==> src/rtl/input_debounce2.sv <==
// Two-channel push-button debouncer: 2-flop synchronizer plus a confirm-count FSM per channel.
// Optional rise/fall edge pulses are built when DEBOUNCE_EDGE_PULSE_EN is defined.

module input_debounce2_chan #(
    parameter int STABLE_CYCLES = 8
) (
    input  logic clk,
    input  logic rst,
    input  logic ena,
    input  logic raw,
    output logic clean,
    output logic rise,
    output logic fall
);

    // state     | meaning
    // STABLE_LO | clean=0, waiting for a high sample
    // CHK_HI    | clean=0, counting consecutive high samples
    // STABLE_HI | clean=1, waiting for a low sample
    // CHK_LO    | clean=1, counting consecutive low samples
    typedef enum logic [1:0] {
        STABLE_LO = 2'd0,
        CHK_HI    = 2'd1,
        STABLE_HI = 2'd2,
        CHK_LO    = 2'd3
    } state_t;

    localparam logic [7:0] LAST_CNT = 8'(STABLE_CYCLES - 1);

    logic   s1_q, s2_q;
    state_t state_q, state_d;
    logic [7:0] cnt_q, cnt_d;
    logic   clean_q, clean_d;

    always_comb begin
        state_d = state_q;
        cnt_d   = cnt_q;
        clean_d = clean_q;
        case (state_q)
            STABLE_LO: begin
                cnt_d = 8'd0;
                if (ena && s2_q) begin
                    state_d = CHK_HI;
                    cnt_d   = 8'd1;
                end
            end
            STABLE_HI: begin
                cnt_d = 8'd0;
                if (ena && !s2_q) begin
                    state_d = CHK_LO;
                    cnt_d   = 8'd1;
                end
            end
            CHK_HI: begin
                if (!ena || !s2_q) begin
                    state_d = STABLE_LO;
                    cnt_d   = 8'd0;
                end else if (cnt_q == LAST_CNT) begin
                    state_d = STABLE_HI;
                    cnt_d   = 8'd0;
                    clean_d = 1'b1;
                end else begin
                    cnt_d = cnt_q + 8'd1;
                end
            end
            CHK_LO: begin
                if (!ena || s2_q) begin
                    state_d = STABLE_HI;
                    cnt_d   = 8'd0;
                end else if (cnt_q == LAST_CNT) begin
                    state_d = STABLE_LO;
                    cnt_d   = 8'd0;
                    clean_d = 1'b0;
                end else begin
                    cnt_d = cnt_q + 8'd1;
                end
            end
            default: begin
                state_d = STABLE_LO;
                cnt_d   = 8'd0;
                clean_d = 1'b0;
            end
        endcase
    end

    always_ff @(posedge clk) begin
        if (rst) begin
            s1_q    <= 1'b0;
            s2_q    <= 1'b0;
            state_q <= STABLE_LO;
            cnt_q   <= 8'd0;
            clean_q <= 1'b0;
        end else begin
            s1_q    <= raw;
            s2_q    <= s1_q;
            state_q <= state_d;
            cnt_q   <= cnt_d;
            clean_q <= clean_d;
        end
    end

    assign clean = clean_q;

`ifdef DEBOUNCE_EDGE_PULSE_EN
    logic rise_q, rise_d, fall_q, fall_d;

    // Registered from the next-level compare so the pulse lines up with clean.
    always_comb begin
        rise_d = clean_d & ~clean_q;
        fall_d = ~clean_d & clean_q;
    end

    always_ff @(posedge clk) begin
        if (rst) begin
            rise_q <= 1'b0;
            fall_q <= 1'b0;
        end else begin
            rise_q <= rise_d;
            fall_q <= fall_d;
        end
    end

    assign rise = rise_q;
    assign fall = fall_q;
`else
    assign rise = 1'b0;
    assign fall = 1'b0;
`endif

endmodule

module input_debounce2 #(
    parameter int STABLE_CYCLES = 8
) (
    input  logic clk,
    input  logic rst,
    input  logic ena,
    input  logic raw_a,
    input  logic raw_b,
    output logic clean_a,
    output logic clean_b,
    output logic rise_a,
    output logic rise_b,
    output logic fall_a,
    output logic fall_b
);

    input_debounce2_chan #(.STABLE_CYCLES(STABLE_CYCLES)) u_chan_a (
        .clk   (clk),
        .rst   (rst),
        .ena   (ena),
        .raw   (raw_a),
        .clean (clean_a),
        .rise  (rise_a),
        .fall  (fall_a)
    );

    input_debounce2_chan #(.STABLE_CYCLES(STABLE_CYCLES)) u_chan_b (
        .clk   (clk),
        .rst   (rst),
        .ena   (ena),
        .raw   (raw_b),
        .clean (clean_b),
        .rise  (rise_b),
        .fall  (fall_b)
    );

endmodule

==> config.mk <==
export PLATFORM = ihp-sg13g2
export DESIGN_NAME = input_debounce2
export DESIGN_NICKNAME = d
export VERILOG_FILES = /design/src/rtl/input_debounce2.sv
export SDC_FILE = /design/constraint.sdc
export NUM_CORES = 1
export LEC_CHECK = 0
export ABC_AREA = 1
export BUFFER_PORTS_ARGS = -buffer_cell sg13g2_buf_2
export CAP_MARGIN = 20
export CORE_MARGIN = 20
export CORE_UTILIZATION = 58
export DETAILED_ROUTE_END_ITERATION = 10
export PLACE_DENSITY = 0.87
export SLEW_MARGIN = 40
export SYNTH_ARGS = -nofsm -noshare
export SYNTH_HDL_FRONTEND = slang
export SYNTH_SLANG_ARGS = --single-unit
==> constraint.sdc <==
create_clock -name clk -period 1.3 [get_ports clk]
set_clock_uncertainty 0.2 [all_clocks]
set_input_delay 0 -clock clk [delete_from_list [all_inputs] [get_ports clk]]
set_output_delay 0 -clock clk [all_outputs]
set_load 0.01 [all_outputs]
# ---- Yosys cells after proc, flatten, opt, wreduce, memory -nomap -nowiden
# Cells that the tools add are included.
dict set report totals {
  ff_bits 26
  inputBits 5
  output_inout_bits 6
  elab_cells 91
}
dict set report classes {
  addsub 2
  eq_ne 24
  mux 36
  n_reduce_logical 19
}
# cell count
set op_table {}
lappend op_table {{$pmux W8 S4} 2}
lappend op_table {{$mux W8} 6}
lappend op_table {{$mux W2} 12}
lappend op_table {{$add A8 B1 Y8 const B} 2}
lappend op_table {{$eq A8 B3 Y1 const B} 2}
lappend op_table {{$ne A2 B1 Y1 const B} 8}
lappend op_table {{$pmux W2 S4} 2}
lappend op_table {{$mux W1} 12}
lappend op_table {{$ne A3 B1 Y1 const B} 4}
lappend op_table {{$reduce_and A5 Y1} 2}
lappend op_table {{$eq A2 B2 Y1 const B} 4}
lappend op_table {{$ne A2 B2 Y1 const B} 4}
lappend op_table {{$reduce_and A4 Y1} 2}
lappend op_table {{$eq A2 B1 Y1 const B} 2}
lappend op_table {{$logic_and A1 B1 Y1} 4}
lappend op_table {{$logic_not A2 Y1} 2}
lappend op_table {{$logic_or A1 B1 Y1} 4}
lappend op_table {{$pmux W1 S2} 2}
lappend op_table {{$reduce_bool A2 Y1} 2}
lappend op_table {{$logic_not A1 Y1} 3}

# ---- Depth between registers and ports, before layout
# Gate-level depths: netlist of run 1.
dict set report depth {
  ltp_word 4
  ltp_mapped 9
  depth_no_buf 9
}

# ---- Cells and area by module
# From an unflattened synthesis of run 1, not the netlist that was laid out.
dict set report unflattened {
  hier_cells 150
  hier_area_um2 2327.9
}
# module instances cells_each area_each_um2 seq_area_each_um2
set by_module_without_submodules {}
lappend by_module_without_submodules {{input_debounce2_chan at u_chan_a} 1 77 1172.1 636.9}
lappend by_module_without_submodules {{input_debounce2_chan at u_chan_b} 1 73 1155.8 636.9}

# ---- Least setup slack after synthesis of run 1
# Ideal clock, no wire load.
dict set report synth_path {
  kind {reg2reg}
  from {register u_chan_a.cnt_q[0]}
  to {register u_chan_a.cnt_q[7]}
  setup_time_ns 0.118
  t_arrival_ns 0.736
  required_time_ns 0.982
  path_slack_ns 0.246
  stages_incl_launch_ff 8
  n_path_buf 0
  period_less_slack_ns 1.054
  cell_sequence {dfrbpq_1 -> nand2_2 -> nor2b_2 -> nand3_1 -> nor3_2 -> nand2_1 -> nand2_1 -> nor2_1}
}
dict set report synth_via {
  elab_chain_len 4
  elab_cells_between_ends 6
  classes_between {add/sub: 1; eq/ne: 1; mux: 4}
}
# element line_no
set synth_lines {}
lappend synth_lines {{start: declaration} 32} ;# logic [7:0] cnt_q, cnt_d;
lappend synth_lines {{start signal: assignment} 97} ;# cnt_q <= cnt_d;
lappend synth_lines {{$add A8 B1 Y8 / $eq A8 B3 Y1 (equally long branches)} --}
lappend synth_lines {{$mux W8 *} {58, 70}}
lappend synth_lines {{$mux W8, on equally long branches} {67, 55}}
lappend synth_lines {{$pmux W8 S4 *} 39} ;# case (state_q)
# Every way passes the cells marked *; elsewhere a longest branch is shown, timed or not.
# A chain may end at the register's enable or synchronous reset.

# ---- Worst setup path in the final report of run 1
dict set report layout_path {
  from {register u_chan_b.cnt_q[0]}
  to {register u_chan_b.cnt_q[7]}
}
dict set report layout_via {
  elab_chain_len 4
  elab_cells_between_ends 6
  classes_between {add/sub: 1; eq/ne: 1; mux: 4}
}
# element line_no
set layout_lines {}
lappend layout_lines {{start: declaration} 32}
lappend layout_lines {{start signal: assignment} 97}
lappend layout_lines {{$add A8 B1 Y8 / $eq A8 B3 Y1 (equally long branches)} --}
lappend layout_lines {{$mux W8 *} {58, 70}}
lappend layout_lines {{$mux W8, on equally long branches} {67, 55}}
lappend layout_lines {{$pmux W8 S4 *} 39}
# Marked as above.

==> results.sh, run 1 <==
export IMPL_synthTopCellsByArea="dfrbpq_1, nand2_1, nor2_1"
export IMPL_grt_pass1_vias=1081
export IMPL_finalCritPeriodShare_pct=94.7
export IMPL_cts_buffers=5
export IMPL_r2r_worst_path_cells=7
export IMPL_fp_row_count=15
export IMPL_worstSkewPairLatency_ps=200
export IMPL_grt_util_all_layers_pct=4.93
export IMPL_synth_top_area_share_pct=55.1
export IMPL_start_util_pct=64.9
export IMPL_synth_warnings=1
export IMPL_metal3_usage_pct=7.53
export IMPL_dpl_hpwl_um=2510
export IMPL_die_h_um=103
export IMPL_viasPerCell=5.21
export IMPL_startpoint="u_chan_b.cnt_q[0]"
export IMPL_cts_root_buf="buf_2"
export IMPL_fanout_violations=0
export IMPL_clk_pin_slew_ps=70
export IMPL_antenna_found_initial=0
export IMPL_layout_setup_ws_ps=69.0
export IMPL_cp_max_fo=5
export IMPL_status="completed"
export IMPL_die_x_um=103
export IMPL_drt_iter0_drc=40
export IMPL_postSynthAreaPerCell_um2=15.4
export IMPL_finalSetupViolations=0
export IMPL_peakVddDrop_v=0.00535
export IMPL_r2r_start="u_chan_b.cnt_q[0]"
export IMPL_avgRoutedWirePerCell_um=17.4
export IMPL_grt_pass1_wl_um=5850
export IMPL_cts_sinks=26
export IMPL_ant_nets=0
export IMPL_port_buffers=6
export IMPL_antenna_cells=0
export IMPL_worst_r2r_setup_slack_ps=70
export IMPL_taps=0
export IMPL_drc=0
export IMPL_timing_slew_headroom_pct=92.3
export IMPL_final_setup_tns_ps=0
export IMPL_grt_util_metal2_pct=12.6
export IMPL_core_area_um2=3570
export IMPL_grt_max_degree=8
export IMPL_synthToLayoutAreaGrowth_pct=16.7
export IMPL_gr_usage_metal4_pct=0.273
export IMPL_cts_path_max_buffers=2
export IMPL_h_tree_depth=2
export IMPL_dpl_worst_slack_ps=111
export IMPL_synth_cell_type_count=25
export IMPL_fmax_mhz=812
export IMPL_cp_required_ps=1190
export IMPL_rsz0062_at_grt="no"
export IMPL_endpoint="u_chan_b.cnt_q[7]"
export IMPL_yosys_register_bits=26
export IMPL_p_leak_nw=65.2
export IMPL_r2r_end="u_chan_b.cnt_q[7]"
export IMPL_grt_overflow=0
export IMPL_io_pins=11
export IMPL_top_usage_layer="Metal2"
export IMPL_firstDrtPassIters=4
export IMPL_tightest_slew_ps=192
export IMPL_p_per_area_nw_per_um2=516
export IMPL_setup_worst_path_class="register to register"
export IMPL_endpoint_kind="register"
export IMPL_critical_path_startpoint_type="register"
export IMPL_hold_violations=0
export IMPL_synthCells=150
export IMPL_place_congestion=0.502
export IMPL_vias=1010
export IMPL_fin_crit_ps=1230
export IMPL_netlist_area_um2=2310
export IMPL_critPathArrivalTime_ps=1120
export IMPL_slew_violations=0
export IMPL_maxCapViolCount=0
export IMPL_hold_class="register to register"
export IMPL_yosys_area_top_type="dfrbpq_1"
export IMPL_totalWireLength_um=3370
export IMPL_cts_tree="built"
export IMPL_layout_nets=199
export IMPL_drive_above_1_share_pct=11.9
export IMPL_yosysSeqAreaShare_pct=55.1
export IMPL_die_area_um2=10600
-- where the power goes --
| part | total (mW) | internal [mW] | switching (mW) |
|---|---|---|---|
| Sequential | 1.09 | 1.08 | 0.00650 |
| Clock | 0.240 | 0.0820 | 0.158 |
| Combinational | 0.0614 | 0.0262 | 0.0351 |
-- per-stage QoR --
step	instances	total power [mW]	hold WS [ps]	util (%)	area, um^2
4_1_cts	193	1.39	79.0	75.4	2690
5_1_grt	194	1.43	85.8	75.7	2700
2_1_floorplan	178	1.15	-110	-	2520
3_3_place_gp	180	1.16	-43.3	71.1	2530
3_5_place_dp	180	1.16	-42.8	71.1	2530
6_report	194	1.39	74.1	75.7	2700
-- cell usage in the layout, fill, tap and decap left out --
cell type and instances:
tiehi 26, dfrbpq_1 24, nand2_1 23, nor2_1 22, inv_1 19, nor3_1 12
buf_2 11, a21oi_1 10, dlygate4sd3_1 6, nand3_1 5, nor2b_1 5, tielo 4
nand2_2 3, nor3_2 3, xnor2_1 3, nor4_1 3, nor2_2 2, and2_1 2
buf_1 2, dfrbpq_2 2, nor2b_2 1, inv_2 1, nand3b_1 1, o21ai_1 1
nand4_1 1, a21o_1 1, nand2b_1 1
-- worst max-delay path, stage by stage (launching register included) --
cell and delay (ps):
dfrbpq_1 240, nand3_1 200, nor3_2 170, nand2_2 90, nor2_2 80, nand2_1 70
nand2_1 40, nor2_1 30
-- routing by layer --
layer | share of wire, % | routed length, um
Metal5 | 0 | 0
Metal4 | 3.7 | 126
Metal3 | 44 | 1500
Metal2 | 52 | 1750
-- worst min path at each step --
stage | to | cells after the start | slack [ps] | startpoint
after global routing | u_chan_b.s2_q | 1 | 90 | u_chan_b.s1_q
after global placement | u_chan_b.s1_q | 2 | -40 | raw_b
after detailed placement | u_chan_a.s1_q | 2 | -40 | raw_a
after floorplan | u_chan_a.s1_q | 1 | -110 | raw_a
after CTS | u_chan_a.s2_q | 1 | 80 | u_chan_a.s1_q
final | u_chan_a.s2_q | 1 | 70 | u_chan_a.s1_q
-- cell usage after synthesis --
cell type and instances:
nor4_1 3, nand2_1 23, and2_1 2, nor2_1 22
nor3_1 12, nor2b_1 5, nand2b_1 1, xnor2_1 3
nor3_2 3, nand2_2 3, nand3b_1 1, o21ai_1 1
nand3_1 5, dfrbpq_1 26, tielo 1, a21o_1 1
tiehi 1, nor2_2 2, inv_2 1, a21oi_1 10
nand4_1 1, buf_4 1, nor2b_2 1, inv_1 17
buf_1 4
-- registers in the layout, indices dropped and copies added, names as in the netlist --
register          count
u_chan_b.clean        1
u_chan_b.s2_q         1
u_chan_a.clean        1
u_chan_a.state_q      2
u_chan_a.s2_q         1
u_chan_a.cnt_q        8
u_chan_b.s1_q         1
u_chan_b.state_q      2
u_chan_b.cnt_q        8
u_chan_a.s1_q         1
-- timing repair --
action,CTS,global route
hold endpoints to repair,23,0
hold buffers,6,0
resized for setup,0,2
setup buffers,0,1
setup endpoints to repair,0,2
-- layout make-up --
class / instances / area [um^2]
flip-flops and latches: 26 / 1280
multi-input cells: 99 / 882
tie cells: 30 / 218
clock buffers: 5 / 45.4
fillers: 157 / 865
clock inverters: 2 / 10.9
repair buffers: 14 / 167
inverters: 18 / 99.8
-- logic make-up (layout without fill, tap and decap cells) --
kind of cell / Yosys count / count (layout) / share of synthesized area, %
simple gates: 84 / 84 / 31.4
flops: 26 / 26 / 55.1
buf+inv: 23 / 39 / 6.20
other cells: 2 / 30 / 0.627
xor+xnor: 3 / 3 / 1.88
compound gates: 12 / 12 / 4.86
Note: power is estimated with default switching activity, not from simulation.
==> inputs of run 2 (changes only) <==
--- a/config.mk
+++ b/config.mk
@@ -8,10 +8,10 @@
 export ABC_AREA = 1
 export BUFFER_PORTS_ARGS = -buffer_cell sg13g2_buf_2
 export CAP_MARGIN = 20
-export CORE_MARGIN = 20
 export CORE_UTILIZATION = 58
 export DETAILED_ROUTE_END_ITERATION = 10
 export PLACE_DENSITY = 0.87
+export REMOVE_ABC_BUFFERS = 1
 export SLEW_MARGIN = 40
 export SYNTH_ARGS = -nofsm -noshare
 export SYNTH_HDL_FRONTEND = slang
==> constraint.sdc (replaced) <==
create_clock -name clk -period 1.2 [get_ports clk]
set_clock_uncertainty 0.2 [all_clocks]
set_input_delay 0 -clock clk [delete_from_list [all_inputs] [get_ports clk]]
set_output_delay 0 -clock clk [all_outputs]
set_load 0.01 [all_outputs]
==> run 2 against run 1 <==
The run now ends with hold timing unresolved. Worst setup slack worse by 39 ps. Maximum frequency grew 5.2%. Global-route usage increased by 0.79 points. Sequential power is 8% higher. Critical path depth unchanged. Critical path type unchanged. Highest routed layer unchanged.
==> results.sh, run 2 (same netlist as run 1, synthesis figures left out) <==
export IMPL_dpl_cell_count=181
export IMPL_layout_nets=215
export IMPL_port_buffers=6
export IMPL_drive_above_1_share_pct=18.1
export IMPL_tightest_slew_ps=182
export IMPL_firstDrtPassIters=4
export IMPL_r2r_end="u_chan_a.clean"
export IMPL_dpl_worst_slack_ps=-19.3
export IMPL_grt_overflow=0
export IMPL_ant_nets=0
export IMPL_fin_area_um2=2870
export IMPL_maxCapViolCount=0
export IMPL_p_leak_nw=71.8
export IMPL_placed_area_um2=2540
export IMPL_setup_worst_path_class="register to register"
export IMPL_final_common_cell="tiehi"
export IMPL_fin_cells=210
export IMPL_finalSetupViolations=0
export IMPL_cts_tree="built"
export IMPL_antenna_cells=0
export IMPL_avgRoutedWirePerCell_um=18.6
export IMPL_hold_class="input port to register"
export IMPL_drt_iter0_drc=72
export IMPL_drc=0
export IMPL_fanout_violations=0
export IMPL_worstHoldEndpoint="u_chan_a.state_q[1]"
export IMPL_worst_r2r_setup_slack_ps=30
export IMPL_core_area_um2=3800
export IMPL_min_from="ena"
export IMPL_cts_buffers=5
export IMPL_worstSkewPairLatency_ps=210
export IMPL_grt_pass1_wl_um=5950
export IMPL_mostFrequentLayoutCells="tiehi, nor2_1, nand2_1, dfrbpq_1, inv_1"
export IMPL_grt_max_degree=8
export IMPL_final_setup_tns_ps=0
export IMPL_cp_max_fo=5
export IMPL_grt_util_all_layers_pct=5.72
export IMPL_cp_required_ps=1080
export IMPL_h_tree_depth=2
export IMPL_layout_setup_ws_ps=30.1
export IMPL_die_area_um2=9630
export IMPL_status="finished, violations left"
export IMPL_timing_slew_headroom_pct=92.8
export IMPL_grt_pass1_vias=990
export IMPL_die_h_um=98.2
export IMPL_p_total_mw=1.52
export IMPL_critPathArrivalTime_ps=1050
export IMPL_endpoint_kind="register"
export IMPL_clk_pin_slew_ps=70
export IMPL_taps=0
export IMPL_viasPerCell=5.31
export IMPL_cts_sinks=26
export IMPL_p_per_area_nw_per_um2=530
export IMPL_io_pins=11
export IMPL_antenna_found_initial=0
export IMPL_fmax_mhz=855
export IMPL_fin_util_pct=75.4
export IMPL_cts_root_buf="buf_2"
export IMPL_finalCritPeriodShare_pct=97.5
export IMPL_die_x_um=98.2
export IMPL_start_util_pct=60.8
export IMPL_whs_ps=-14.7
export IMPL_synthToLayoutAreaGrowth_pct=23.9
export IMPL_rsz0062_at_grt="yes"
export IMPL_violations="hold timing"
export IMPL_peakVddDrop_v=0.00538
export IMPL_r2r_worst_path_cells=7
export IMPL_cts_path_max_buffers=2
export IMPL_fp_row_count=16
export IMPL_r2r_start="u_chan_a.cnt_q[1]"
export IMPL_slew_violations=0
export IMPL_fin_crit_ps=1170
export IMPL_reg_top3="u_chan_a.cnt_q: 8 flops, u_chan_b.cnt_q: 8 flops"
export IMPL_place_congestion=0.450
export IMPL_whs_path_depth=5
export IMPL_vias=1115
export IMPL_hold_violations=1
export IMPL_totalWireLength_um=3910
export IMPL_dpl_hpwl_um=2640
export IMPL_critical_path_startpoint_type="register"
-- run 2: cell types whose count changed in the layout (fill, tap and decap cells not counted), sizes merged --
cell | before | now
buf | 13 | 29
-- run 2: timing repair --
item	4_1_cts	5_1_grt
endpoints found under the hold margin	23	11
cloned	0	0
setup buffers	1	15
pin swaps	1	7
resized for setup	2	13
hold buffers	3	3
setup endpoints to repair	4	14
-- run 2: worst max path at each step --
stage / start / to / cells after the start
2_1_floorplan: u_chan_a.cnt_q[0] / u_chan_a.cnt_q[7] / 7
3_3_place_gp: u_chan_a.cnt_q[0] / u_chan_a.state_q[1] / 8
3_5_place_dp: u_chan_a.cnt_q[0] / u_chan_a.state_q[1] / 8
4_1_cts: u_chan_a.cnt_q[0] / u_chan_a.state_q[1] / 8
5_1_grt: u_chan_a.cnt_q[1] / u_chan_a.state_q[1] / 9
6_report: u_chan_a.cnt_q[1] / u_chan_a.clean / 7
-- run 2: worst max-delay path, cell delays in order (launching register included) --
cell and delay, ps:
dfrbpq_2 220, nand2_2 60, nor2b_2 90, nand3_1 120
buf_4 110, inv_1 60, a21oi_1 80, nor3_1 100
-- run 2: power breakdown --
group          switching, mW  internal, mW  total, mW
clock network          0.177        0.0889      0.266
logic                 0.0407        0.0292     0.0699
registers            0.00609          1.18       1.18
total                  0.224          1.29       1.52
-- run 2: area by class of cell --
class | instances | area [um^2]
clock buffer | 5 | 45.4
fill | 163 | 936
sequential | 26 | 1290
inverter | 18 | 102
timing repair buffer | 30 | 298
tie | 30 | 218
multi-input combinational | 99 | 907
clock inverter | 2 | 10.9
-- run 2: per-layer routing --
metal	vias to the layer above	track usage, %	wire (um)
Metal2	481	16.8	2320
Metal1	582	-	-
Metal4	0	0	205
Metal5	-	0	0
Metal3	52	7.39	1390
